## src/rtl/p08_spi_pkg.sv

```systemverilog
// Shared command codes, payload lengths and frame packing for the SPI command
// link between this transmitter and the register-file receiver.
package p08_spi_pkg;

    localparam int unsigned CMD_W    = 4;
    localparam int unsigned DATA_W   = 24;
    localparam int unsigned FRAME_W  = CMD_W + DATA_W;
    localparam int unsigned BITCNT_W = 5;

    localparam logic [3:0] CMD_SKY      = 4'd0;
    localparam logic [3:0] CMD_GROUND   = 4'd1;
    localparam logic [3:0] CMD_FOG      = 4'd2;
    localparam logic [3:0] CMD_OTHERXY  = 4'd3;
    localparam logic [3:0] CMD_HAZE     = 4'd4;
    localparam logic [3:0] CMD_VINF     = 4'd5;
    localparam logic [3:0] CMD_MAPD     = 4'd6;
    localparam logic [3:0] CMD_TEXADD0  = 4'd7;
    localparam logic [3:0] CMD_TEXADD1  = 4'd8;
    localparam logic [3:0] CMD_TEXADD2  = 4'd9;
    localparam logic [3:0] CMD_TEXADD3  = 4'd10;
    localparam logic [3:0] CMD_LOAD_NEW = 4'd11;
    localparam logic [3:0] CMD_STROBE0  = 4'd12;
    localparam logic [3:0] CMD_STROBE1  = 4'd13;
    localparam logic [3:0] CMD_STROBE2  = 4'd14;
    localparam logic [3:0] CMD_STROBE3  = 4'd15;

    localparam logic [BITCNT_W-1:0] LEN_SHORT = 5'd6;
    localparam logic [BITCNT_W-1:0] LEN_PAIR  = 5'd12;
    localparam logic [BITCNT_W-1:0] LEN_FLAG  = 5'd1;
    localparam logic [BITCNT_W-1:0] LEN_MAP   = 5'd16;
    localparam logic [BITCNT_W-1:0] LEN_ADDR  = 5'd24;

    typedef struct packed {
        logic [CMD_W-1:0]  cmd;
        logic [DATA_W-1:0] data;
    } spi_frame_t;

    function automatic logic [BITCNT_W-1:0] cmd_len(input logic [CMD_W-1:0] cmd);
        logic [BITCNT_W-1:0] len;
        case (cmd)
            CMD_SKY, CMD_GROUND, CMD_FOG, CMD_HAZE:            len = LEN_SHORT;
            CMD_OTHERXY:                                       len = LEN_PAIR;
            CMD_VINF:                                          len = LEN_FLAG;
            CMD_MAPD:                                          len = LEN_MAP;
            CMD_TEXADD0, CMD_TEXADD1, CMD_TEXADD2, CMD_TEXADD3: len = LEN_ADDR;
            default:                                           len = LEN_FLAG;
        endcase
        return len;
    endfunction

    // Left-align the used payload bits under the command so the frame always
    // shifts out of the MSB; the left shift also drops the unused upper bits.
    function automatic spi_frame_t pack_frame(input logic [CMD_W-1:0] cmd,
                                              input logic [DATA_W-1:0] data);
        spi_frame_t f;
        f.cmd  = cmd;
        f.data = data << (BITCNT_W'(DATA_W) - cmd_len(cmd));
        return f;
    endfunction

endpackage

```

## src/rtl/p08_spi_tick.sv

```systemverilog
// Per-state cycle counter for the SPI transmitter; restarts on clear.
module p08_spi_tick #(
    parameter int unsigned W = 3
) (
    input  logic         clk,
    input  logic         reset,
    input  logic         clear,
    output logic [W-1:0] count
);

    always_ff @(posedge clk) begin
        if (reset || clear) begin
            count <= '0;
        end else begin
            count <= count + W'(1);
        end
    end

endmodule

```

## src/rtl/p08_spi_cmd_tx.sv

```systemverilog
// SPI mode-0 command transmitter: frames {cmd, data[LEN-1:0]} MSB-first with
// a fixed slave-select gap between frames.
module p08_spi_cmd_tx
    import p08_spi_pkg::*;
#(
    parameter int unsigned HALF   = 4,
    parameter int unsigned SS_GAP = 4
) (
    input  logic        clk,
    input  logic        reset,
    input  logic        i_valid,
    output logic        o_ready,
    input  logic [3:0]  i_cmd,
    input  logic [23:0] i_data,
    output logic        o_sclk,
    output logic        o_ss_n,
    output logic        o_mosi,
    output logic        o_busy,
    output logic        o_done
);

    localparam int unsigned CNT_MAX = (HALF > SS_GAP) ? HALF : SS_GAP;
    localparam int unsigned CNT_W   = $clog2(CNT_MAX);

    localparam logic [CNT_W-1:0] HALF_LAST = CNT_W'(HALF - 1);
    localparam logic [CNT_W-1:0] GAP_LAST  = CNT_W'(SS_GAP - 1);
    localparam logic [CNT_W-1:0] DONE_AT   = CNT_W'(SS_GAP - 2);

    localparam logic [2:0] ST_IDLE = 3'd0;
    localparam logic [2:0] ST_LOW  = 3'd1;
    localparam logic [2:0] ST_HIGH = 3'd2;
    localparam logic [2:0] ST_TAIL = 3'd3;
    localparam logic [2:0] ST_GAP  = 3'd4;

    logic [2:0]          state;
    logic [2:0]          next_state;
    logic [CNT_W-1:0]    tick;
    logic                cnt_clear;
    logic [FRAME_W-1:0]  sr;
    logic [FRAME_W-1:0]  sr_d;
    logic [BITCNT_W-1:0] bits;
    logic [BITCNT_W-1:0] bits_d;
    logic [BITCNT_W-1:0] nbits;
    logic [BITCNT_W-1:0] nbits_d;
    logic                mosi_d;

    p08_spi_tick #(.W(CNT_W)) u_tick (
        .clk   (clk),
        .reset (reset),
        .clear (cnt_clear),
        .count (tick)
    );

    always_ff @(posedge clk) begin
        if (reset) begin
            state <= ST_IDLE;
            sr    <= '0;
            bits  <= '0;
            nbits <= '0;
        end else begin
            state <= next_state;
            sr    <= sr_d;
            bits  <= bits_d;
            nbits <= nbits_d;
        end
    end

    // Next state, shift/bit-count updates and the next MOSI value.
    always_comb begin
        next_state = state;
        cnt_clear  = 1'b0;
        sr_d       = sr;
        bits_d     = bits;
        nbits_d    = nbits;
        mosi_d     = o_mosi;
        case (state)
            ST_IDLE: begin
                cnt_clear = 1'b1;
                if (i_valid) begin
                    next_state = ST_LOW;
                    sr_d       = pack_frame(i_cmd, i_data);
                    bits_d     = '0;
                    nbits_d    = BITCNT_W'(CMD_W) + cmd_len(i_cmd);
                    mosi_d     = i_cmd[CMD_W-1];
                end
            end
            ST_LOW: begin
                if (tick == HALF_LAST) begin
                    next_state = ST_HIGH;
                    cnt_clear  = 1'b1;
                end
            end
            ST_HIGH: begin
                if (tick == HALF_LAST) begin
                    cnt_clear = 1'b1;
                    sr_d      = {sr[FRAME_W-2:0], 1'b0};
                    bits_d    = (bits == '1) ? bits : bits + BITCNT_W'(1);
                    if (bits_d == nbits) begin
                        next_state = ST_TAIL;
                    end else begin
                        next_state = ST_LOW;
                        mosi_d     = sr[FRAME_W-2];
                    end
                end
            end
            ST_TAIL: begin
                if (tick == HALF_LAST) begin
                    next_state = ST_GAP;
                    cnt_clear  = 1'b1;
                end
            end
            ST_GAP: begin
                if (tick == GAP_LAST) begin
                    next_state = ST_IDLE;
                    cnt_clear  = 1'b1;
                end
            end
            default: begin
                next_state = ST_IDLE;
                cnt_clear  = 1'b1;
            end
        endcase
    end

    // Pins are registered from the next state so they line up with the state register.
    always_ff @(posedge clk) begin
        if (reset) begin
            o_ready <= 1'b1;
            o_busy  <= 1'b0;
            o_ss_n  <= 1'b1;
            o_sclk  <= 1'b0;
            o_mosi  <= 1'b0;
            o_done  <= 1'b0;
        end else begin
            o_ready <= (next_state == ST_IDLE);
            o_busy  <= (next_state != ST_IDLE);
            o_ss_n  <= (next_state == ST_IDLE) || (next_state == ST_GAP);
            o_sclk  <= (next_state == ST_HIGH);
            o_mosi  <= mosi_d;
            o_done  <= (state == ST_GAP) && (tick == DONE_AT);
        end
    end

endmodule
```

## config.mk

```make
export PLATFORM = asap7
export DESIGN_NAME = p08_spi_cmd_tx
export DESIGN_NICKNAME = d
export VERILOG_FILES = /design/src/rtl/p08_spi_pkg.sv /design/src/rtl/p08_spi_tick.sv /design/src/rtl/p08_spi_cmd_tx.sv
export SDC_FILE = /design/constraint.sdc
export NUM_CORES = 1
export LEC_CHECK = 0
export ABC_AREA = 1
export BUFFER_PORTS_ARGS = -buffer_cell BUFx4_ASAP7_75t_R
export CAP_MARGIN = 0
export CELL_PAD_IN_SITES_DETAIL_PLACEMENT = 1
export CELL_PAD_IN_SITES_GLOBAL_PLACEMENT = 2
export CORE_ASPECT_RATIO = 1.5
export CORE_MARGIN = 1
export CORE_UTILIZATION = 39
export CORNER = TC
export CTS_CLUSTER_DIAMETER = 25
export CTS_CLUSTER_SIZE = 30
export DETAILED_ROUTE_END_ITERATION = 10
export PLACE_DENSITY_LB_ADDON = 0.1
export SLEW_MARGIN = 20
export SYNTH_ARGS = -nofsm -noshare
export SYNTH_HDL_FRONTEND = slang
export SYNTH_SLANG_ARGS = --single-unit
```

## constraint.sdc

```tcl
# times in ps, capacitances in fF
create_clock -name clk -period 398 [get_ports clk]
set_clock_uncertainty 5 [all_clocks]
set_input_delay 19.9 -clock clk [delete_from_list [all_inputs] [get_ports clk]]
set_output_delay 19.9 -clock clk [all_outputs]
set_load 10 [all_outputs]
```

## asap7_excerpts/config.mk

```make
# From asap7/config.mk (excerpt)
# A value set with ?= is a default, which the design's own settings replace.
export DONT_USE_CELLS          = *x1p*_ASAP7* *xp*_ASAP7*
export DONT_USE_CELLS          += SDF* ICG*
export IO_PLACER_H             ?= M4
export IO_PLACER_V             ?= M5
export MIN_ROUTING_LAYER       ?= M2
export MIN_CLK_ROUTING_LAYER   ?= M4
export MAX_ROUTING_LAYER       ?= M7
```

## asap7_excerpts/tech.lef

```lef
# From asap7/lef/asap7_tech_1x_201209.lef (excerpt)
LAYER M1
  TYPE ROUTING ;
  DIRECTION VERTICAL ;
  PITCH 0.036 ;
  WIDTH 0.018 ;
END M1
LAYER M2
  TYPE ROUTING ;
  DIRECTION HORIZONTAL ;
  WIDTH 0.018 ;
  PITCH 0.045 0.036 ;
END M2
LAYER M3
  TYPE ROUTING ;
  DIRECTION VERTICAL ;
  PITCH 0.036 ;
  WIDTH 0.018 ;
END M3
LAYER M4
  TYPE ROUTING ;
  DIRECTION HORIZONTAL ;
  PITCH 0.048 ;
  WIDTH 0.024 ;
END M4
LAYER M5
  TYPE ROUTING ;
  DIRECTION VERTICAL ;
  PITCH 0.048 ;
  WIDTH 0.024 ;
END M5
LAYER M6
  TYPE ROUTING ;
  DIRECTION HORIZONTAL ;
  PITCH 0.064 ;
  WIDTH 0.032 ;
END M6
LAYER M7
  TYPE ROUTING ;
  DIRECTION VERTICAL ;
  PITCH 0.064 ;
  WIDTH 0.032 ;
  TYPE ROUTING ;
  DIRECTION VERTICAL ;
END M7
# From asap7/lef/asap7sc7p5t_28_R_1x_220121a.lef (excerpt)
SITE asap7sc7p5t
  CLASS CORE ;
  SIZE 0.054 BY 0.270 ;
END asap7sc7p5t
```

## asap7_excerpts/setRC.tcl

```tcl
# From asap7/setRC.tcl (excerpt)
# Resistance in kohm and capacitance in fF, per um of wire. Final timing uses extracted values instead.
set_layer_rc -layer M2 -resistance 4.62311E-02 -capacitance 1.84542E-01
set_layer_rc -layer M3 -resistance 3.63251E-02 -capacitance 1.53955E-01
set_layer_rc -layer M4 -resistance 2.03083E-02 -capacitance 1.89434E-01
set_layer_rc -layer M5 -resistance 1.93005E-02 -capacitance 1.71593E-01
set_layer_rc -layer M6 -resistance 1.18619E-02 -capacitance 1.76146E-01
set_layer_rc -layer M7 -resistance 1.25311E-02 -capacitance 1.47030E-01
set_wire_rc -signal -resistance 3.23151E-02 -capacitance 1.73323E-01
set_wire_rc -clock -resistance 5.13971E-02 -capacitance 1.44549E-01
```

## asap7_excerpts/cells.lib

```liberty
/* An excerpt, not the whole library; the values are those that the flow read. Cells: for some kinds
   of gate, the type with the most total area after synthesis (run 1). Some cells of the worst setup
   path after layout (run 1) are included. Some of that path's arcs have their delay table, with
   only the index points near the path's slews and loads. Of an arc's conditions, only those that
   set its delay on the path are kept. All files have the units and conditions of the first.
   Everything else is left out. */
/* asap7/lib/NLDM/asap7sc7p5t_AO_RVT_TT_nldm_211120.lib.gz */
library (asap7sc7p5t_AO_RVT_TT_nldm_211120) {
  delay_model : table_lookup;
  capacitive_load_unit (1,ff);
  leakage_power_unit : "1pW";
  time_unit : "1ps";
  voltage_unit : "1V";
  input_threshold_pct_fall : 50;
  input_threshold_pct_rise : 50;
  nom_temperature : 25;
  nom_voltage : 0.7;
  output_threshold_pct_fall : 50;
  output_threshold_pct_rise : 50;
  slew_lower_threshold_pct_fall : 10;
  slew_lower_threshold_pct_rise : 10;
  slew_upper_threshold_pct_fall : 90;
  slew_upper_threshold_pct_rise : 90;
  operating_conditions (PVT_0P7V_25C) {
    process : 1;
    temperature : 25;
    voltage : 0.7;
  }
  lu_table_template (delay_template_7x7_x1) {
    variable_1 : input_net_transition;
    variable_2 : total_output_net_capacitance;
  }
  cell (AO21x1_ASAP7_75t_R) {
    area : 0.08748;
    pin (Y) {
      direction : output;
      function : "(A1 * A2) + (B)";
      max_capacitance : 46.08;
      timing () {
        related_pin : "B";
        timing_sense : positive_unate;
        timing_type : combinational;
        when : "(!A1 * A2)";
        cell_fall (delay_template_7x7_x1) {
          index_1 ("10, 20");
          index_2 ("0.72, 1.44, 2.88");
          values ( \
            "22.0584, 25.1099, 30.3734", \
            "24.6174, 27.6486, 32.9208" \
          );
        }
      }
    }
    pin (A1) {
      direction : input;
      capacitance : 0.556025;
    }
    pin (A2) {
      direction : input;
      capacitance : 0.57002;
    }
    pin (B) {
      direction : input;
      capacitance : 0.570737;
    }
  }
  cell (AOI21x1_ASAP7_75t_R) {
    area : 0.11664;
    leakage_power () {
      value : 126.959;
    }
    pin (Y) {
      direction : output;
      function : "(!A1 * !B) + (!A2 * !B)";
      max_capacitance : 23.04;
    }
    pin (A1) {
      direction : input;
      capacitance : 1.11252;
    }
    pin (A2) {
      direction : input;
      capacitance : 0.963289;
    }
    pin (B) {
      direction : input;
      capacitance : 1.13437;
    }
  }
}
/* asap7/lib/NLDM/asap7sc7p5t_INVBUF_RVT_TT_nldm_220122.lib.gz */
library (asap7sc7p5t_INVBUF_RVT_TT_nldm_211120) {
  lu_table_template (delay_template_7x7_x1) {
    variable_1 : input_net_transition;
    variable_2 : total_output_net_capacitance;
  }
  cell (BUFx3_ASAP7_75t_R) {
    area : 0.08748;
    pin (Y) {
      direction : output;
      function : "A";
      max_capacitance : 92.16;
      timing () {
        related_pin : "A";
        timing_sense : positive_unate;
        timing_type : combinational;
        cell_fall (delay_template_7x7_x1) {
          index_1 ("10, 20, 40");
          index_2 ("23.04, 46.08");
          values ( \
            "43.6936, 68.7655", \
            "47.1618, 72.2073", \
            "53.6814, 78.6843" \
          );
        }
      }
    }
    pin (A) {
      direction : input;
      capacitance : 0.62959;
    }
  }
}
/* asap7/lib/NLDM/asap7sc7p5t_OA_RVT_TT_nldm_211120.lib.gz */
library (asap7sc7p5t_OA_RVT_TT_nldm_211120) {
  cell (OAI21x1_ASAP7_75t_R) {
    area : 0.11664;
    leakage_power () {
      value : 140.085;
    }
    pin (Y) {
      direction : output;
      function : "(!A1 * !A2) + (!B)";
      max_capacitance : 46.08;
    }
    pin (A1) {
      direction : input;
      capacitance : 1.1124;
    }
    pin (A2) {
      direction : input;
      capacitance : 0.952497;
    }
    pin (B) {
      direction : input;
      capacitance : 1.25069;
    }
  }
}
/* asap7/lib/NLDM/asap7sc7p5t_SEQ_RVT_TT_nldm_220123.lib */
library (asap7sc7p5t_SEQ_RVT_TT_nldm_220123) {
  lu_table_template (delay_template_7x7) {
    variable_1 : input_net_transition;
    variable_2 : total_output_net_capacitance;
  }
  cell (DFFHQNx1_ASAP7_75t_R) {
    area : 0.2916;
    leakage_power () {
      value : 229.737;
    }
    pin (QN) {
      direction : output;
      function : "IQN";
      max_capacitance : 46.08;
      timing () {
        related_pin : "CLK";
        timing_sense : non_unate;
        timing_type : rising_edge;
        cell_rise (delay_template_7x7) {
          index_1 ("20, 40, 80");
          index_2 ("1.44, 2.88, 5.76");
          values ( \
            "56.7494, 64.6866, 77.9935", \
            "62.1524, 70.0953, 83.3979", \
            "69.5804, 77.5282, 90.8352" \
          );
        }
      }
    }
    pin (CLK) {
      direction : input;
      capacitance : 0.474736;
    }
    pin (D) {
      direction : input;
      capacitance : 0.558822;
    }
    ff (IQN,IQNN) {
      clocked_on : "CLK";
      next_state : "!D";
    }
  }
}
/* asap7/lib/NLDM/asap7sc7p5t_SIMPLE_RVT_TT_nldm_211120.lib.gz */
library (asap7sc7p5t_SIMPLE_RVT_TT_nldm_211120) {
  lu_table_template (delay_template_7x7_x1) {
    variable_1 : input_net_transition;
    variable_2 : total_output_net_capacitance;
  }
  cell (AND2x2_ASAP7_75t_R) {
    area : 0.08748;
    pin (Y) {
      direction : output;
      function : "(A * B)";
      max_capacitance : 92.16;
      timing () {
        related_pin : "B";
        timing_sense : positive_unate;
        timing_type : combinational;
        cell_rise (delay_template_7x7_x1) {
          index_1 ("20, 40, 80");
          index_2 ("2.88, 5.76");
          values ( \
            "27.6689, 33.958", \
            "32.8519, 39.2134", \
            "39.6315, 46.0417" \
          );
        }
      }
    }
    pin (A) {
      direction : input;
      capacitance : 0.483326;
    }
    pin (B) {
      direction : input;
      capacitance : 0.526322;
    }
  }
  cell (NAND2x1_ASAP7_75t_R) {
    area : 0.08748;
    pin (Y) {
      direction : output;
      function : "(!A) + (!B)";
      max_capacitance : 46.08;
      timing () {
        related_pin : "B";
        timing_sense : negative_unate;
        timing_type : combinational;
        cell_fall (delay_template_7x7_x1) {
          index_1 ("10, 20, 40");
          index_2 ("0.72, 1.44, 2.88");
          values ( \
            "8.14373, 10.2745, 14.4145", \
            "10.2158, 13.1088, 17.7457", \
            "12.9037, 16.8992, 23.1671" \
          );
        }
      }
    }
    pin (A) {
      direction : input;
      capacitance : 0.990183;
    }
    pin (B) {
      direction : input;
      capacitance : 0.990331;
    }
  }
  cell (NOR2x1_ASAP7_75t_R) {
    area : 0.08748;
    pin (Y) {
      direction : output;
      function : "(!A * !B)";
      max_capacitance : 46.08;
      timing () {
        related_pin : "A";
        timing_sense : negative_unate;
        timing_type : combinational;
        cell_fall (delay_template_7x7_x1) {
          index_1 ("40, 80, 160");
          index_2 ("0.72, 1.44, 2.88");
          values ( \
            "18.1092, 21.9899, 28.065", \
            "24.4864, 29.4085, 37.7984", \
            "33.0952, 39.8485, 51.2644" \
          );
        }
      }
      timing () {
        related_pin : "B";
        timing_sense : negative_unate;
        timing_type : combinational;
        cell_rise (delay_template_7x7_x1) {
          index_1 ("10, 20, 40");
          index_2 ("5.76, 11.52, 23.04");
          values ( \
            "29.6078, 52.0548, 96.8005", \
            "32.8967, 55.2697, 99.886", \
            "39.4473, 61.8779, 106.531" \
          );
        }
      }
    }
    pin (A) {
      direction : input;
      capacitance : 1.00136;
    }
    pin (B) {
      direction : input;
      capacitance : 1.01718;
    }
  }
}
```

# [Use of the excerpt's cells after synthesis (run 1)]
[synth_cells_by_type] lib_cell="DFFHQNx1" n=48 area_um2=13.997
[synth_cells_by_type] lib_cell="AOI21x1" n=59 area_um2=6.882
[synth_cells_by_type] lib_cell="OAI21x1" n=40 area_um2=4.666
[synth_cells_by_type] lib_cell="NOR2x1" n=41 area_um2=3.587
[synth_cells_by_type] lib_cell="NAND2x1" n=37 area_um2=3.237
[synth_cells_by_type] lib_cell="AO21x1" n=23 area_um2=2.012
[synth_cells_by_type] lib_cell="AND2x2" n=19 area_um2=1.662
[synth_cells_by_type] lib_cell="BUFx3" n=6 area_um2=0.525
[synth_cells_by_type] lib_cell="types not in the excerpt (28)" n=204 area_um2=19.289
[synth_cells_by_type] lib_cell="total" n=477 area_um2=55.856

# [Cell delays on the worst setup path of the routed design (run 1)]
# Extracted parasitics: loads include the wires, and delays are computed at the effective capacitance, not at the whole load.
[layout_launch] kind="register to register" launch_clock_arrival_ps=58.8
[layout_path_arcs] lib_cell="DFFHQNx1" pins="CLK to QN" edges="rise to rise" wire_delay_in_ps=0.0 input_slew_ps=28.6 fanout=4 load_fF=3.37 cell_delay_ps=69.1
[layout_path_arcs] lib_cell="AND2x2" pins="B to Y" edges="rise to rise" wire_delay_in_ps=0.6 input_slew_ps=42.1 fanout=3 load_fF=2.98 cell_delay_ps=33.4
[layout_path_arcs] lib_cell="NAND2x1" pins="B to Y" edges="rise to fall" wire_delay_in_ps=0.3 input_slew_ps=19.2 fanout=3 load_fF=2.34 cell_delay_ps=15.6
[layout_path_arcs] lib_cell="NOR2x1" pins="B to Y" edges="fall to rise" wire_delay_in_ps=0.3 input_slew_ps=22.3 fanout=8 load_fF=7.84 cell_delay_ps=40.6
[layout_path_arcs] lib_cell="NOR2x1" pins="A to Y" edges="rise to fall" wire_delay_in_ps=0.4 input_slew_ps=75.9 fanout=2 load_fF=1.32 cell_delay_ps=27.8
[layout_path_arcs] lib_cell="BUFx3" pins="A to Y" edges="fall to fall" wire_delay_in_ps=0.0 input_slew_ps=27.9 fanout=34 load_fF=28.06 cell_delay_ps=48.5
[layout_path_arcs] lib_cell="AO32x1" pins="B2 to Y" edges="fall to fall" wire_delay_in_ps=8.6 input_slew_ps=80.3 fanout=1 load_fF=0.85 cell_delay_ps=51.2
[layout_path_arcs] lib_cell="AO21x1" pins="B to Y" edges="fall to fall" wire_delay_in_ps=0.1 input_slew_ps=14.0 fanout=1 load_fF=0.64 cell_delay_ps=22.8
[layout_path_arcs] lib_cell="AND2x2" pins="B to Y" edges="fall to fall" wire_delay_in_ps=0.0 input_slew_ps=9.3 fanout=1 load_fF=0.61 cell_delay_ps=18.7
[layout_path_end] arrival_ps=396.6 t_required_ps=449.2 slack_ps=52.5

==> metrics.cfg, run 1 <==
[pwr]
power_density_mw_per_mm2=6131
peakVddDrop_mv=1.927
leakagePower_nw=48.55
power_mw=0.3803

[timing]
timing.final.hold_violations=0
min_period_ps=345.5
fin_crit_sh_pct=86.80
finalMaxSlewViolations=0
rsz0062_at_grt=false
fmax_mhz=2895
slew_headroom_pct=61.79
finalHoldWorstSlack_ps=0.9303
final.setup.tns_ps=0
worst-slew-pin-transition_ps=122.3
setup_violations=0

[clock_network]
cts_setup_buffers=0
cts-root-buf=BUFx4
cts_max_level=2
clock_latency_ps=60
cts_inserted_buffers=5
cts_tree=done
cts.clk_slew.worst_paths_ps=29
cts_buffer_depth=2
clock-sinks=48

[die]
die_area_sq_um=196.1
start_util_pct=40.16
die_y_um=16.66
rows=53
ioPinCount=37
coreArea_sq_um=139.1
die_width_um=11.77

[global_route]
grt_max_degree=35
grt_pass1_wl_um=2177
grt.total_usage_pct=8.824
first_global_vias=4122
grt_overflow=0

[worst_setup_path]
critPathSlowestCell=DFFHQNx1
worstSetupEndpointType=flop
path_buf_inv=1
cp-start-kind=flop
reg2reg_from=state[1]$_SDFF_PP0_
worstPathRequired_ps=449
reg2regPathDepth=8
reg2reg_slack_ps=53
cpPeakStageDelay_ps=69
cpLargestDelayFamily=simple AND/OR/NAND/NOR gates
cp_max_fo=34
timing.rr.end=sr[3]$_SDFFE_PP0P_
path_cells=AND2x2 -> NAND2x1 -> NOR2x1 -> NOR2x1 -> BUFx3 -> AO32x1 -> AO21x1 -> AND2x2
path_class=flop to flop
arrival_ps=397

[worst_hold_path]
min_path_cells=3
hold_path_end=nbits[1]$_SDFFE_PP0P_
min-delay-start=i_cmd[2]
min_path_type=primary input to flop

[synthesis]
synthTopCellsByArea=DFFHQNx1 (25%), AOI21x1 (12%), OAI21x1 (8.4%)
synth.cell_area_sq_um=55.86
synth_common_cells=INVx1 (69), AOI21x1 (59), DFFHQNx1 (48)
yosys_most_used_dff=DFFHQNx1
yosys_warnings=1
synth_most_common_cell=INVx1
yosysSeqAreaShare_pct=25.06
async_flop_share_pct=0
synth_cells=477
syn_area_per_cell_sq_um=0.1171
synth-seq-cells=48
yosysUniqueCellTypes=36
synth_nets=508
synth_top_area_cell=DFFHQNx1
synth_top_area_share_pct=25.06

[detailed_routing]
avgRoutedWirePerCell_um=2.255
routed_via_density=6.774
drt_iter0_markers=74
remaining_drc_errors=0
routed_wl_um=1387
firstDrtPassIters=2
vias=4166
ant_nets=0

[place]
io_buffers=36
place_hpwl_um=1154
finalWeightedCongestion=0.5439

[final_layout]
fill_cells=954
insertedDiodeCount=0
syn_to_final_growth_pct=11.04
drive_above_1_share_pct=22.00
final_nets=539

[status]
status=completed

[run]
maxCapViolCount=0

==> where the power goes <==
part,total (mW),internal (mW),switching (mW)
Combinational,0.137,0.0500,0.0865
Clock,0.0848,0.0369,0.0479
Sequential,0.159,0.154,0.00532
==> placed cells by master (no fill, tap or decap), drive strengths merged, types with 8 or more instances in the layout <==
| master | count |
|---|---|
| INV | 75 |
| AOI21 | 59 |
| BUF | 55 |
| DFFHQN | 48 |
| NOR2 | 44 |
| OAI21 | 40 |
| NAND2 | 39 |
| AO21 | 23 |
| AND3 | 20 |
| AND2 | 19 |
| OA21 | 11 |
| AO32 | 10 |
| XOR2 | 8 |
==> sequential cells by signal, summed over array words and instances, names as in the netlist <==
register,cells
state,3
o_ss_n,1
o_busy,1
o_done,1
o_sclk,1
o_ready,1
u_tick.count,2
nbits,5
o_mosi,1
sr,27
bits,5
==> worst reg2reg max path: stages (launching register included) <==
cell and delay, ps:
DFFHQNx1 69, AND2x2 34, NAND2x1 16, NOR2x1 41, NOR2x1 28, BUFx3 48
AO32x1 60, AO21x1 23, AND2x2 19
==> per-stage QoR <==
stage,utilization (%),setup WS [ps],cells,cell area (sq um)
floorplan,-,87.35,477,55.86
global placement,43.87,59.77,605,61.02
detailed placement,43.87,53.78,605,61.02
CTS,44.59,53.62,615,62.02
global route,44.59,38.88,615,62.02
finish,44.59,52.54,615,62.02
==> timing repair <==
item,in CTS,in global routing
hold buffers,2,0
gates resized for setup,0,0
setup endpoints to repair,0,0
endpoints found under the hold margin,8,0
==> cells by family after synthesis <==
kind of cell	share of synthesized area (%)
and+or+nand+nor	25.19
DFF	25.06
xor gates and xnor gates	2.297
buffers and inverters	10.49
AOI/OAI and AO/OA	36.96
==> cell type report <==
class / instances / area, sq um / share of cell area, %
clock buffers: 7 / 0.7873 / 1.269
multi-input cells: 331 / 36.00 / 58.04
clock inverters: 1 / 0.07290 / 0.1175
inverters: 74 / 3.383 / 5.454
repair buffers: 48 / 4.695 / 7.569
well taps: 106 / 3.091 / 4.984
flip-flops and latches: 48 / 14.00 / 22.57
==> routing by layer <==
layer  vias up  wire, um  global-route usage (%)  share of wire (%)
M5           0        28                   1.952                2.0
M6           0         0                       0                  0
M4          18        53                  0.9924                3.8
M2        2318       478                   16.87                 34
M1        1684         -                       -                  -
M3         146       827                   21.93                 60
M7           -         0                       0                  0
==> worst max-delay path by stage <==
stage | slack, ps | from | to | cells after the start
after floorplan | 87 | state[1]$_SDFF_PP0_ | sr[2]$_SDFFE_PP0P_ | 9
final | 53 | state[1]$_SDFF_PP0_ | sr[3]$_SDFFE_PP0P_ | 8
after CTS | 54 | state[1]$_SDFF_PP0_ | sr[3]$_SDFFE_PP0P_ | 8
after detailed placement | 54 | i_cmd[1] | sr[13]$_SDFFE_PP0P_ | 10
after global routing | 39 | state[1]$_SDFF_PP0_ | sr[3]$_SDFFE_PP0P_ | 8
after global placement | 60 | state[1]$_SDFF_PP0_ | sr[3]$_SDFFE_PP0P_ | 8
(Power assumes the default switching activity.)
==> inputs of run 2 (changes only) <==
BUFFER_PORTS_ARGS = default   (was -buffer_cell BUFx4_ASAP7_75t_R)
CORE_UTILIZATION = 30   (was 39)
DONT_BUFFER_PORTS = 1   (was default)
==> run 2 against run 1 <==
Sequential power about the same. Non-clock buffer count decreased by 15. Design area decreased by 2.5%. Fmax decreased by 1.9%. Register-to-register slack got worse by 7 ps. Combinational power decreased by 5%. Hold slack improved by 1.1 ps. Critical endpoint is now sr[12]$_SDFFE_PP0P_. Largest cell class unchanged. Largest power group unchanged.
==> metrics.cfg, run 2 (synthesized netlist as in run 1, its figures left out) <==
[worst_setup_path]
cpLargestDelayFamily=simple AND/OR/NAND/NOR gates
worstPathRequired_ps=443  ; -6 ps
path_class=flop to flop
cp_max_fo=34  ; unchanged
arrival_ps=397  ; about the same
path_cells=AND2x2 -> NAND2x1 -> NOR2x1 -> NOR2x1 -> BUFx3 -> AO21x1 -> AOI221x1 -> BUFx2 -> AOI21x1 -> BUFx2
worstSetupEndpointType=flop
cp-start-kind=flop
cpPeakStageDelay_ps=66  ; -3 ps
path_buf_inv=3  ; +2
critPathSlowestCell=DFFHQNx1

[clock_network]
clock-sinks=48  ; unchanged
hold_buffers=22  ; +20
cts_repair_resize_count=0  ; unchanged
cts_max_level=2  ; unchanged
clock_latency_ps=59  ; about the same
cts-root-buf=BUFx4
cts_tree=done
cts_inserted_buffers=5  ; unchanged
cts_buffer_depth=2  ; unchanged
cts_setup_buffers=0  ; unchanged
cts.clk_slew.worst_paths_ps=30  ; about the same

[timing]
final.setup.tns_ps=0  ; unchanged
finalHoldWorstSlack_ps=2.078  ; +1.147 ps
slew_headroom_pct=53.72  ; -8.1 points
timing.final.hold_violations=0  ; unchanged
worst-slew-pin-transition_ps=148.1  ; +25.81 ps
min_period_ps=352.1  ; +6.671 ps
setup_violations=0  ; unchanged
fin_crit_sh_pct=88.47  ; +1.7 points
rsz0062_at_grt=false
finalMaxSlewViolations=0  ; unchanged
fmax_mhz=2840  ; -1.9%

[detailed_routing]
firstDrtPassIters=2  ; unchanged
routed_via_density=6.593  ; -2.7%
m4_length_um=52  ; -1.9%
wl_m3_um=956  ; +16%
routed_wl_um=1542  ; +11%
wl_m2_um=502  ; +5.0%
drt_iter0_markers=38  ; -49%
avgRoutedWirePerCell_um=2.503  ; +11%
vias=4061  ; -2.5%
remaining_drc_errors=0  ; unchanged
ant_nets=0  ; unchanged

[final_layout]
final_common_cell=INVx1
post-route-cell-area_sq_um=60.48  ; -2.5%
syn_to_final_growth_pct=8.274
insertedDiodeCount=0  ; unchanged
largest_reg_flops=27  ; unchanged
reg_top3=sr (27), bits (5), nbits (5)
final_nets=524  ; -2.8%
drive_above_1_share_pct=19.64  ; -2.4 points
final_cell_mix=INVx1 (69), AOI21x1 (59), DFFHQNx1 (48)
regMostFlops=sr

[die]
die_area_sq_um=245.9  ; +25%
coreArea_sq_um=182.3  ; +31%
start_util_pct=30.64  ; -9.5 points
die_width_um=13.14  ; +12%
die_y_um=18.71  ; +12%
ioPinCount=37  ; unchanged
rows=61  ; +15%

[global_route]
first_global_vias=4063  ; -1.4%
grt_max_degree=35  ; unchanged
grt_overflow=0  ; unchanged
grt.total_usage_pct=7.769  ; -1.1 points
grt_pass1_wl_um=2350  ; +7.9%

[run]
maxCapViolCount=0  ; unchanged

[worst_hold_path]
min_path_type=primary input to flop

[place]
io_buffers=0  ; -100%
finalWeightedCongestion=0.5348  ; -1.7%
place_area_sq_um=57.90  ; -5.1%
place_hpwl_um=1269  ; +10%

[pwr]
leakagePower_nw=45.46  ; -6.4%
peakVddDrop_mv=1.843  ; -4.4%
power_density_mw_per_mm2=6072  ; -0.97%
power_mw=0.3672  ; -3.4%

[status]
status=completed

-- run 2: cell count changes in the layout (fill, tap and decap cells not counted), sizes merged --
cell     previous run  this run
INV                75        76
CKINVDC             0         1
BUF                55        38
-- run 2: path summary, 6_finish.rpt --
kind	startpoint	to	slack [ps]	cells after the start
min reg2reg	sr[25]$_SDFFE_PP0P_	sr[25]$_SDFFE_PP0P_	47	1
max reg2reg	state[0]$_SDFF_PP0_	sr[12]$_SDFFE_PP0P_	46	10
max	state[0]$_SDFF_PP0_	sr[12]$_SDFFE_PP0P_	46	10
min	i_data[8]	sr[11]$_SDFFE_PP0P_	2	5
-- run 2: power by group --
group | internal [mW] | switching, mW
clock | 0.0270 | 0.0515
sequential | 0.154 | 0.00505
combinational | 0.0449 | 0.0852
total | 0.225 | 0.142
-- run 2: final cells by class --
type                       count  area [sq um]
fill                        1108         121.8
multi-input combinational    331         36.00
clock inverter                 3        0.4666
clock buffer                   5        0.5103
tap                          122         3.558
inverter                      74         3.383
timing repair buffer          33         2.566
sequential                    48         14.00
-- run 2: metrics by stage --
| step | setup slack, ps | util (%) | cells |
|---|---|---|---|
| 2_1_floorplan | 87.35 | - | 477 |
| 3_3_place_gp | 71.50 | 31.76 | 586 |
| 3_5_place_dp | 68.34 | 31.76 | 586 |
| 4_1_cts | 46.65 | 33.17 | 616 |
| 5_1_grt | 31.16 | 33.17 | 616 |
| 6_report | 45.87 | 33.17 | 616 |
-- run 2: worst register-to-register path, stage delays in order, from the launching register on --
cell,delay (ps)
DFFHQNx1,66
AND2x2,34
NAND2x1,19
NOR2x1,37
NOR2x1,24
BUFx3,54
AO21x1,36
AOI221x1,14
BUFx2,26
AOI21x1,11
BUFx2,19
-- run 2: per-layer routing --
layer / part of all wire (%) / global-route usage (%) / vias to the layer above
M1: - / - / 1654
M2: 33 / 13.41 / 2283
M3: 62 / 20.44 / 104
M4: 3.4 / 1.126 / 20
M5: 2.0 / 1.742 / 0
M6: 0 / 0 / 0
M7: 0 / 0 / -
==> inputs of run 3 (changes only) <==
CORE_UTILIZATION = 41   (was 30)
==> run 3 against run 2 <==
Routed wire length shrank 10%. Register-to-register slack gained 12 ps. Utilization grew 11 points. Total power shrank 1.3%. Sequential power is essentially flat. Via count grew 0.94%. Count of clock-buffer cells in the layout is the same. Design area shrank 2.2%. First-iteration DRC count grew 16%. Final cell count shrank 4.1%. Largest power group unchanged. Highest routed layer unchanged.
==> metrics.cfg, run 3 (synthesized netlist as in run 1, its figures left out) <==
[status]
status=completed

[worst_setup_path]
worstSetupEndpointType=flop
worstPathRequired_ps=441  ; -2 ps
critPathSlowestCell=DFFHQNx1
cpMostUsedCell=NOR2x1
cpPeakStageDelay_ps=69  ; +2 ps
cp-start-kind=flop
cp_max_fo=34  ; unchanged
path_class=flop to flop
path_cells=AND2x2 -> NAND2x1 -> NOR2x1 -> NOR2x1 -> BUFx3 -> AO21x1 -> AOI221x1 -> BUFx2 -> AOI21x1
arrival_ps=383  ; -14 ps

[final_layout]
final_common_cell=INVx1
drive_above_1_share_pct=18.48  ; -1.2 points
insertedDiodeCount=0  ; unchanged
syn_to_final_growth_pct=5.847
regMostFlops=sr
final_cell_mix=INVx1 (69), AOI21x1 (59), DFFHQNx1 (48)
multi_input_area_sq_um=36.00  ; unchanged
seq_area_sq_um=14.00  ; unchanged
post-route-cell-area_sq_um=59.12  ; -2.2%
reg_top3=sr (27), bits (5), nbits (5)
final_nets=517  ; -1.3%
largest_reg_flops=27  ; unchanged
fill_cells=928  ; -16%

[clock_network]
cts_inserted_buffers=5  ; unchanged
cts_buffer_depth=2  ; unchanged
cts_max_level=2  ; unchanged
clock-sinks=48  ; unchanged
cts-root-buf=BUFx4
cts_setup_buffers=0  ; unchanged
cts_tree=done
cts_repair_resize_count=0  ; unchanged
clock_latency_ps=60  ; about the same
cts.clk_slew.worst_paths_ps=30  ; about the same

[die]
die_y_um=16.30  ; -13%
die_width_um=11.53  ; -12%
start_util_pct=41.86  ; +11 points
die_area_sq_um=187.9  ; -24%
ioPinCount=37  ; unchanged
coreArea_sq_um=133.4  ; -27%
rows=52  ; -15%

[global_route]
grt_pass1_wl_um=2175  ; -7.4%
first_global_vias=4136  ; +1.8%
grt_overflow=0  ; unchanged
grt_max_degree=35  ; unchanged
grt.total_usage_pct=9.248  ; +1.5 points

[detailed_routing]
m4_length_um=48  ; -7.7%
ant_nets=0  ; unchanged
firstDrtPassIters=2  ; unchanged
top_layer=M5
wl_m3_um=828  ; -13%
remaining_drc_errors=0  ; unchanged
vias=4099  ; +0.94%
wl_m2_um=475  ; -5.4%
avgRoutedWirePerCell_um=2.349  ; -6.2%
routed_wl_um=1388  ; -10%
routed_via_density=6.936  ; +5.2%
drt_iter0_markers=44  ; +16%

[timing]
fin_crit_sh_pct=85.48  ; -3.0 points
finalMaxSlewViolations=0  ; unchanged
setup_violations=0  ; unchanged
min_period_ps=340.2  ; -11.91 ps
timing.final.hold_violations=0  ; unchanged
final.setup.tns_ps=0  ; unchanged
worst-slew-pin-transition_ps=150.9  ; +2.776 ps
rsz0062_at_grt=false
slew_headroom_pct=52.86  ; -0.87 points
fmax_mhz=2939  ; +3.5%

[place]
place_hpwl_um=1111  ; -12%
place_area_sq_um=56.93  ; -1.7%
finalWeightedCongestion=0.5538  ; +3.6%
io_buffers=0  ; unchanged

[pwr]
power_density_mw_per_mm2=6133  ; +1.0%
peakVddDrop_mv=1.885  ; +2.3%
leakagePower_nw=44.56  ; -2.0%

[worst_hold_path]
min_path_type=primary input to flop

[run]
maxCapViolCount=0  ; unchanged

==> run 3: cell count changes in the layout (fill, tap and decap cells not counted) <==
cell,previous run,this run
INVx3,4,5
CKINVDCx5p33,1,0
BUFx2,22,20
BUFx3,11,6
==> run 3: report_power, final <==
part	switching (mW)	internal, mW
logic	0.0834	0.0435
clock network	0.0508	0.0261
registers	0.00515	0.154
total	0.139	0.223
==> run 3: timing repair <==
action | in CTS | in global routing
hold buffers | 19 | 1
endpoints found under the hold margin | 34 | 1
setup endpoints to repair | 0 | 0
==> run 3: final cells by class <==
class	instances	share of cell area, %
clock buffers	5	0.8631
flip-flops and latches	48	23.67
clock inverters	3	0.3699
well taps	104	5.129
inverters	74	5.721
multi-input cells	331	60.89
repair buffers	26	3.354
==> run 3: final timing paths <==
| check | depth (start not counted) | from | end | slack (ps) |
|---|---|---|---|---|
| worst max-delay path | 9 | state[1]$_SDFF_PP0_ | sr[12]$_SDFFE_PP0P_ | 58 |
| worst min-delay path | 4 | i_data[22] | sr[22]$_SDFFE_PP0P_ | 3 |
| worst max register to register | 9 | state[1]$_SDFF_PP0_ | sr[12]$_SDFFE_PP0P_ | 58 |
| worst min register to register | 1 | sr[25]$_SDFFE_PP0P_ | sr[25]$_SDFFE_PP0P_ | 48 |
==> run 3: routing by layer <==
metal | GRT usage [%] | up-vias
M5 | 2.272 | 0
M6 | 0 | 0
M1 | - | 1640
M3 | 23.19 | 96
M7 | 0 | -
M2 | 16.98 | 2338
M4 | 1.418 | 25
==> run 3: worst max-delay path: cells and delay by family, from the launching register on <==
| family | cells | cell delay [ps] |
|---|---|---|
| simple gates | 4 | 114 |
| buf+inv | 2 | 80 |
| flops | 1 | 69 |
| compound gates | 3 | 57 |
==> run 3: metrics by stage <==
stage	instances	worst slack [ps]	total power [mW]	hold slack, ps	utilization (%)
final	591	57.78	0.3626	2.584	44.31
after global routing	591	42.82	0.3745	2.174	44.31
after CTS	590	57.21	0.3640	0.2556	44.25
after detailed placement	563	52.24	0.2855	16.10	42.67
after global placement	563	54.54	0.2849	17.59	42.67
after floorplan	477	87.35	0.2784	25.45	-
